File: src/rtl/jtkicker_pkg.sv
// Shared definitions for the jtkicker graphics ROM arbiter:
// FSM state encoding, client indices and the transaction timeout limit.
package jtkicker_pkg;

  typedef enum logic [1:0] {
    ST_IDLE     = 2'd0,
    ST_REQ      = 2'd1,
    ST_WAIT_DST = 2'd2
  } gfx_state_t;

  localparam logic CLI_SCR = 1'b0;
  localparam logic CLI_OBJ = 1'b1;

  // Cycle count in REQ/WAIT_DST after which an unanswered transaction is dropped
  localparam int unsigned TMO_MAX = 63;

endpackage

File: src/rtl/jtkicker_gfx_slot.sv
// Per-client cache slot: remembers the last served address, a valid bit and
// the last delivered word, and derives the client's ok / pending status.
module jtkicker_gfx_slot #(
  parameter int AW = 13
) (
  input  logic          clk,
  input  logic          rst,
  input  logic          cs,
  input  logic [AW-1:0] addr,
  input  logic          wr,
  input  logic [AW-1:0] wr_addr,
  input  logic [31:0]   wr_data,
  output logic [31:0]   data,
  output logic          ok,
  output logic          pending
);

  logic [AW-1:0] served_q;
  logic          valid_q;
  logic [31:0]   data_q;
  logic          match;

  // Capture a completed delivery: word, the address it was fetched for, valid
  always_ff @(posedge clk or posedge rst) begin
    if (rst) begin
      served_q <= '0;
      valid_q  <= 1'b0;
      data_q   <= '0;
    end else if (wr) begin
      served_q <= wr_addr;
      valid_q  <= 1'b1;
      data_q   <= wr_data;
    end
  end

  assign match   = (addr == served_q);
  assign ok      = cs & valid_q & match;
  assign pending = cs & (~valid_q | ~match);
  assign data    = data_q;

endmodule

File: src/rtl/jtkicker_gfx_arb.sv
// Two-client SDRAM arbiter for the scroll and object graphics ROMs.
// Scroll has fixed priority; the object client is forced through after
// STARVE consecutive scroll grants made while it was waiting.
// Optional feature: define JTKICKER_GFX_TIMEOUT_EN to abort transactions
// that stay unanswered for 63 cycles and raise the sticky err flag.
module jtkicker_gfx_arb
  import jtkicker_pkg::*;
#(
  parameter int                  SDRAM_AW   = 22,
  parameter int                  SCR_AW     = 13,
  parameter int                  OBJ_AW     = 14,
  parameter logic [SDRAM_AW-1:0] SCR_OFFSET = 22'h0,
  parameter logic [SDRAM_AW-1:0] OBJ_OFFSET = 22'h2000,
  parameter int                  STARVE     = 3
) (
  input  logic                clk,
  input  logic                rst,
  input  logic                scr_cs,
  input  logic [SCR_AW-1:0]   scr_addr,
  output logic [31:0]         scr_data,
  output logic                scr_ok,
  input  logic                obj_cs,
  input  logic [OBJ_AW-1:0]   obj_addr,
  output logic [31:0]         obj_data,
  output logic                obj_ok,
  output logic [SDRAM_AW-1:0] sdram_addr,
  output logic                sdram_req,
  input  logic                sdram_ack,
  input  logic                sdram_dst,
  input  logic [31:0]         sdram_data,
  output logic                err
);

  localparam int              SW       = (STARVE < 1) ? 1 : $clog2(STARVE + 1);
  localparam logic [SW-1:0]   STARVE_W = SW'(STARVE);

  gfx_state_t          st_q, st_d;
  logic                req_q, req_d;
  logic [SDRAM_AW-1:0] addr_q, addr_d;
  logic                cli_q, cli_d;
  logic [SW-1:0]       starve_q, starve_d;
  logic [SCR_AW-1:0]   scr_lat_q, scr_lat_d;
  logic [OBJ_AW-1:0]   obj_lat_q, obj_lat_d;
  logic                store;
  logic                scr_pend, obj_pend, obj_win;
`ifdef JTKICKER_GFX_TIMEOUT_EN
  logic [5:0]          tmo_q, tmo_d;
  logic                err_q, err_d;
`endif

  jtkicker_gfx_slot #(.AW(SCR_AW)) u_scr (
    .clk(clk), .rst(rst), .cs(scr_cs), .addr(scr_addr),
    .wr(store && (cli_q == CLI_SCR)), .wr_addr(scr_lat_q), .wr_data(sdram_data),
    .data(scr_data), .ok(scr_ok), .pending(scr_pend)
  );

  jtkicker_gfx_slot #(.AW(OBJ_AW)) u_obj (
    .clk(clk), .rst(rst), .cs(obj_cs), .addr(obj_addr),
    .wr(store && (cli_q == CLI_OBJ)), .wr_addr(obj_lat_q), .wr_data(sdram_data),
    .data(obj_data), .ok(obj_ok), .pending(obj_pend)
  );

  assign obj_win = obj_pend & (~scr_pend | (starve_q == STARVE_W));

  // Next-state: arbitration in IDLE, request handshake, data capture, timeout
  always_comb begin
    st_d      = st_q;
    req_d     = req_q;
    addr_d    = addr_q;
    cli_d     = cli_q;
    starve_d  = starve_q;
    scr_lat_d = scr_lat_q;
    obj_lat_d = obj_lat_q;
    store     = 1'b0;
    case (st_q)
      ST_IDLE: begin
        if (scr_pend || obj_pend) begin
          st_d  = ST_REQ;
          req_d = 1'b1;
          if (obj_win) begin
            cli_d     = CLI_OBJ;
            obj_lat_d = obj_addr;
            addr_d    = OBJ_OFFSET + SDRAM_AW'(obj_addr);
            starve_d  = '0;
          end else begin
            cli_d     = CLI_SCR;
            scr_lat_d = scr_addr;
            addr_d    = SCR_OFFSET + SDRAM_AW'(scr_addr);
            if (obj_pend && (starve_q != STARVE_W)) starve_d = starve_q + SW'(1);
          end
        end
      end
      ST_REQ: begin
        if (sdram_ack) begin
          req_d = 1'b0;
          if (sdram_dst) begin
            store = 1'b1;
            st_d  = ST_IDLE;
          end else begin
            st_d  = ST_WAIT_DST;
          end
        end
      end
      ST_WAIT_DST: begin
        if (sdram_dst) begin
          store = 1'b1;
          st_d  = ST_IDLE;
        end
      end
      default: st_d = ST_IDLE;
    endcase
`ifdef JTKICKER_GFX_TIMEOUT_EN
    // A delivery in the expiry cycle still completes normally
    tmo_d = '0;
    err_d = err_q;
    if (st_q != ST_IDLE) begin
      tmo_d = tmo_q + 6'd1;
      if (!store && (tmo_q == 6'(TMO_MAX))) begin
        st_d  = ST_IDLE;
        req_d = 1'b0;
        tmo_d = '0;
        err_d = 1'b1;
      end
    end
`endif
  end

  // State and transaction registers
  always_ff @(posedge clk or posedge rst) begin
    if (rst) begin
      st_q      <= ST_IDLE;
      req_q     <= 1'b0;
      addr_q    <= '0;
      cli_q     <= CLI_SCR;
      starve_q  <= '0;
      scr_lat_q <= '0;
      obj_lat_q <= '0;
    end else begin
      st_q      <= st_d;
      req_q     <= req_d;
      addr_q    <= addr_d;
      cli_q     <= cli_d;
      starve_q  <= starve_d;
      scr_lat_q <= scr_lat_d;
      obj_lat_q <= obj_lat_d;
    end
  end

`ifdef JTKICKER_GFX_TIMEOUT_EN
  // Timeout counter and sticky error flag
  always_ff @(posedge clk or posedge rst) begin
    if (rst) begin
      tmo_q <= '0;
      err_q <= 1'b0;
    end else begin
      tmo_q <= tmo_d;
      err_q <= err_d;
    end
  end
  assign err = err_q;
`else
  assign err = 1'b0;
`endif

  assign sdram_req  = req_q;
  assign sdram_addr = addr_q;

endmodule
File: config.mk
export PLATFORM = ihp-sg13g2
export DESIGN_NAME = jtkicker_gfx_arb
export DESIGN_NICKNAME = d
export VERILOG_FILES = /design/src/rtl/jtkicker_pkg.sv /design/src/rtl/jtkicker_gfx_slot.sv /design/src/rtl/jtkicker_gfx_arb.sv
export SDC_FILE = /design/constraint.sdc
export NUM_CORES = 1
export LEC_CHECK = 0
export ABC_CLOCK_PERIOD_IN_PS = 1200
export BUFFER_PORTS_ARGS = -buffer_cell sg13g2_buf_2
export CAP_MARGIN = 10
export CELL_PAD_IN_SITES_DETAIL_PLACEMENT = 1
export CELL_PAD_IN_SITES_GLOBAL_PLACEMENT = 2
export CORE_MARGIN = 20
export CORE_UTILIZATION = 35
export CTS_CLUSTER_DIAMETER = 60
export DETAILED_ROUTE_END_ITERATION = 6
export HOLD_SLACK_MARGIN = 0.05
export PLACE_DENSITY = 0.87
export RECOVER_POWER = 50
export SETUP_SLACK_MARGIN = 0.02
export SKIP_LAST_GASP = 1
export SYNTH_ARGS = -nofsm -noshare
export SYNTH_HDL_FRONTEND = slang
export SYNTH_HIERARCHICAL = 1
export SYNTH_SLANG_ARGS = --single-unit
File: constraint.sdc
create_clock -name clk -period 1.2 [get_ports clk]
set_input_delay 0.12 -clock clk [delete_from_list [all_inputs] [get_ports clk]]
set_output_delay 0.12 -clock clk [all_outputs]
set_load 0.02 [all_outputs]
# Word-level counts from Yosys, hierarchy flattened
# Index checks and enable logic that the tools add are counted.
# classes
muxes	15
n_eq_ne	9
reduce_logical	13
n_bitwise	17
addsub	2
# ops
cell	count
$add A14 B14 Y15 const A	1
$mux W15	1
$reduce_and A3 Y1	5
$eq A14 B14 Y1	1
$eq A13 B13 Y1	1
$mux W2	6
$ne A2 B2 Y1 const B	4
$and A1 B1 Y1	7
$not A1 Y1	7
$pmux W2 S3	1
$mux W1	5
$eq A2 B2 Y1 const B	2
$pmux W1 S2	2
$reduce_bool A2 Y1	2
$logic_and A1 B1 Y1	3
$or A1 B1 Y1	3
$add A2 B1 Y2 const B	1
$eq A2 B1 Y1 const B	1
$logic_not A2 Y1	1
$reduce_and A2 Y1	1
$logic_or A1 B1 Y1	1
# word_totals
output_inout_bits	90
register_bits	148
word_cells	69
inputBits	65

# Longest topological paths before layout
# logic_depth
word_depth	9
depth_mapped	10
mapped_depth_nobuf	8

# By module
# Netlist, hierarchy kept.
# modules_own_cells
mod	cells_per_inst	seq_area_each_um2	area_each_um2	n_inst
jtkicker_gfx_arb	174	2351.5	3702.9	1
jtkicker_gfx_slot at u_obj	121	2302.5	3487.3	1
jtkicker_gfx_slot at u_scr	118	2253.5	3400.2	1

# Worst setup path after synthesis
# Ideal clock, no wire load.
# synth_timing
kind	register -> register
from	register u_scr.served_q[7]
to	register addr_q[3], in the netlist sdram_addr[3]
path_stages_with_launch	10
period_less_slack_ps	1301
path_slack_ps	-101
arrival_time_ps	1174
setup_ps	127
path_cell_list	dfrbpq_1 -> xnor2_1 -> nand4_1 -> nor4_2 -> nor2b_1 -> o21ai_1 -> buf_2 -> buf_1 -> a22oi_1 -> o21ai_1
# synth_via
elab_chain_cells	8
word_cells_on_any_way	10
classes_between	1 x eq/ne; 1 x mux; 6 x bitwise; 2 x reduce/logical
# synth_lines
item	line	rtl
start, declared	jtkicker_gfx_slot.sv:18	logic [AW-1:0] served_q;
start signal, assigned	jtkicker_gfx_slot.sv:30	served_q <= wr_addr;
$eq A13 B13 Y1 (*)	jtkicker_gfx_slot.sv:36	assign match = (addr == served_q);
$not A1 Y1 (*)	jtkicker_gfx_slot.sv:38	assign pending = cs & (~valid_q | ~match);
$or A1 B1 Y1 (*)	jtkicker_gfx_slot.sv:38	
$and A1 B1 Y1 (*)	jtkicker_gfx_slot.sv:38	
via scr_pend	jtkicker_gfx_arb.sv:45	logic scr_pend, obj_pend, obj_win;
$not A1 Y1	jtkicker_gfx_arb.sv:63	assign obj_win = obj_pend & (~scr_pend | (starve_q == STARVE_W));
$or A1 B1 Y1	jtkicker_gfx_arb.sv:63	
$and A1 B1 Y1	jtkicker_gfx_arb.sv:63	
$mux W15	jtkicker_gfx_arb.sv:80	if (obj_win) begin
end signal, assigned	jtkicker_gfx_arb.sv:141	addr_q <= addr_d;
end, declared	jtkicker_gfx_arb.sv:39	logic [SDRAM_AW-1:0] addr_q, addr_d;
# Mark *: on every way through the listed nets, which the timed path passes. The rest lies on a longest branch.
# A chain may end at the register's enable or synchronous reset.

# Worst setup path after layout
# layout_timing
from	register u_scr.served_q[0]
to	register cli_q
# layout_via
elab_chain_cells	8
word_cells_on_any_way	10
classes_between	1 x eq/ne; 1 x mux; 6 x bitwise; 2 x reduce/logical
# layout_lines
item	line	rtl
$eq A13 B13 Y1 (*)	jtkicker_gfx_slot.sv:36	
$not A1 Y1 (*)	jtkicker_gfx_slot.sv:38	
$or A1 B1 Y1 (*)	jtkicker_gfx_slot.sv:38	
$and A1 B1 Y1 (*)	jtkicker_gfx_slot.sv:38	
via scr_pend	jtkicker_gfx_arb.sv:45	
$not A1 Y1	jtkicker_gfx_arb.sv:63	
$or A1 B1 Y1	jtkicker_gfx_arb.sv:63	
$and A1 B1 Y1	jtkicker_gfx_arb.sv:63	
$mux W1	jtkicker_gfx_arb.sv:80	
end signal, assigned	jtkicker_gfx_arb.sv:142	cli_q <= cli_d;
end, declared	jtkicker_gfx_arb.sv:40	logic cli_q, cli_d;
# Marked as above.

==> run metrics <==
worst min path class=primary input to register; Worst-Skew Late Latency=0.37 ns; Net Sw Frac=24.5%; outcome=finished, violations left; Seq/Total Area, Yosys=65.2%; Reg clk slew, reported paths=0.03 ns; Rel. slew slack=about nine tenths; nets=between 800 and 900; max-slew violations=0; FF+latch count, synth=141; slowest cell on the critical path=nor4_2; Min Clock Period, post-route=1.54 ns; Layout area overhead=53.1%; Max Freq=649 MHz; total grt overflow=0; CTS sink cnt=about 140; max incr delay on CP=around 0.21 ns; syn avg cell area=25.6 um2; H-tree Lvls=5; CP required=about 1.4 ns; wire per inst=between 30 and 40 um; Critical Path End=cli_q; GR peak layer=Metal2; antenna-violating nets left=0; sequential share of power=a little under half; Tot GR Track Use=~8.4%; Non-Filler Instances=808; DIE AREA=~46,000 um2; Inserted Clock Buffers=49; initial antenna violation count=0; critical path startpoint=u_scr/served_q[0]; Mapped Cells=between 400 and 500; Vias=between 4k and 5k; Total Power=between 20 and 25 mW; fin util=about 55%; CP endpoint kind=register; Worst R2R End=cli_q; Yosys warning count=5; critical path data arrival time=between 1.5 and 2 ns; critical path's most frequent cell=buf_1; dpl hpwl=around 19,000 um; clk_skew=approximately 0.011 ns; DRT Wirelength=about 30,000 um; first-pass GRT wire length=~42,000 um; Comb pwr share=a little over a quarter; final hold slack=0.0588 ns; worst setup margin=-0.341 ns; clock power share=between 20% and 30%; Die Y=around 210 um; FP Rows=45; Die Span X=between 200 and 250 um; final instance area=16,200 um2; maximum buffer depth of the clock tree=3; drt pass-1 iters=4; final setup vio count=142; Well Taps=0; Worst-Margin Slew=0.292 ns; P_sw=5.40 mW; I/O pin count=about 160; ratio of cells with drive above 1 in the final layout=between 30% and 40%; maximum vdd ir drop=9280 uV; initial core utilization=~36%; Root Driver=buf_8; final hold viol count=0; vias in the first global route=around 5k; CORE AREA=approximately 30,000 um2; post-synth cell types=24; Via-to-Cell Ratio=around 5.9; R2R Setup Slk=-0.34 ns; GRT Metal4 Usage=less than 1%; Int Power=between 15 and 20 mW; number of buffers added on ports=between 100 and 150; top fanout value on the critical path=5; DP Worst Slack=-0.237 ns; WS Path Type=register to register; Placed Area=between 10,000 and 15,000 um2; Lkg Pwr=~930 nW; # DRC=0; max cap viols=0; Initial DRC Count=around 290; Global Route Metal3 Usage=11.3%; reg2reg path depth=10; RSZ-0062 raised after global routing=yes; setup TNS=-24.07 ns; fillers=1,747; r2r startpoint=u_scr/served_q[0]; TritonCTS clock tree=done; failing checks=fanout limit, setup timing; Critical Path Source Type=register; largest net degree at the start of global routing=17; Post-Syn Area=about 11,000 um2; dpl cells=around 650; Antenna Cells=0; GRT Metal2 Usage=about a quarter; GP Congestion=roughly 0.50; cells along the critical path=xnor2_1 -> nand4_1 -> nor4_2 -> buf_1 -> nor2b_2 -> o21ai_1 -> buf_1 -> buf_8 -> nand2_2 -> nand2_1; P per Cell Area=1360 nW/um2; crit share post-route=128%; ys flop type=dfrbpq_1; max-fanout violation count=1
layout by cell type, fill, tap and decap left out:
master / n
nand2_2: 11
xnor2_1: 27
nand4_1: 6
nor2b_2: 5
buf_2: 150
buf_4: 2
buf_8: 52
and3_2: 1
nand3_1: 11
nand3b_1: 2
nor4_2: 2
mux2_1: 113
nor2_2: 1
inv_1: 31
buf_16: 31
tielo: 8
dlygate4sd3_1: 55
buf_1: 112
and2_1: 3
dfrbpq_1: 132
dfrbpq_2: 9
o21ai_1: 20
nand2_1: 9
a22oi_1: 9
or2_1: 2
mux2_2: 2
and2_2: 2
critical path, delay by kind of cell (launching register included):
family	cells	cell delay [ns]
buffers and inverters	3	0.38
AO/OA/AOI/OAI	1	0.18
XOR/XNOR	1	0.11
flip-flops	1	0.19
AND/OR/NAND/NOR	5	0.54
cell families (layout without fill, tap and decap cells):
family,Yosys count,after routing,synth area share (%)
compound gates,29,29,2.64
other cells,1,8,0.0685
buf+inv,45,433,3.77
xor+xnor,27,27,3.70
simple gates,55,55,4.87
flops,141,141,65.2
mux,115,115,19.7
registers in the layout, indices dropped and copies added, names as in the netlist:
register        flops
u_obj/valid_q       1
starve_q            2
u_obj/data         32
scr_lat_q          13
st_q                2
u_scr/data         32
obj_lat_q          14
sdram_req           1
u_scr/valid_q       1
cli_q               1
u_obj/served_q     14
u_scr/served_q     13
sdram_addr         15
what timing repair did:
item	in CTS	in global routing
pin swaps	37	14
endpoints found under the setup margin	122	137
setup buffers	36	14
hold endpoints to repair	96	1
hold buffers	54	1
resized for setup	40	38
layer usage:
metal   part of all wire [%]  wire [um]
Metal5                     0          0
Metal4                   3.7       1120
Metal3                    37      11200
Metal2                    59      17600
layout make-up:
class | instances | area [um2] | share of cell area (%)
flip-flops and latches | 141 | 6920 | 42.7
repair buffers | 353 | 4230 | 26.1
multi-input cells | 226 | 3330 | 20.6
clock buffers | 49 | 1500 | 9.27
inverters | 18 | 98.0 | 0.604
clock inverters | 13 | 70.8 | 0.436
tie cells | 8 | 58.1 | 0.358
power groups by stage:
stage          Combinational, mW  Sequential [mW]  Clock (mW)
3_3_place_gp                4.79             10.3           0
2_1_floorplan               2.22             10.9           0
6_report                    5.81             10.5        5.77
3_5_place_dp                4.93             10.4           0
5_1_grt                     6.21             10.6        6.04
4_1_cts                     5.39             10.4        5.75
how the worst min path moves through the flow:
stage,from,endpoint,cells after the start
final,obj_addr[8],sdram_addr[8],4
after global routing,obj_addr[8],sdram_addr[8],4
after CTS,obj_addr[8],sdram_addr[8],4
after detailed placement,sdram_dst,st_q[1],2
after global placement,sdram_dst,st_q[1],2
after floorplan,sdram_dst,st_q[1],1
cell usage after synthesis, types with 2 or more instances:
master	instances	area share, %
buf_2	11	0.94
mux2_2	2	0.38
mux2_1	113	19
xnor2_1	27	3.7
buf_8	2	0.45
and2_1	5	0.43
buf_1	11	0.75
nand3_1	11	0.94
nand2_1	19	1.3
o21ai_1	20	1.7
a22oi_1	9	0.92
dfrbpq_1	141	65
or2_1	2	0.17
nand3b_1	2	0.24
nor4_2	2	0.41
buf_4	2	0.27
nand4_1	6	0.62
nor2b_1	5	0.43
inv_1	18	0.93
Note: power is estimated with default switching activity, not from simulation.
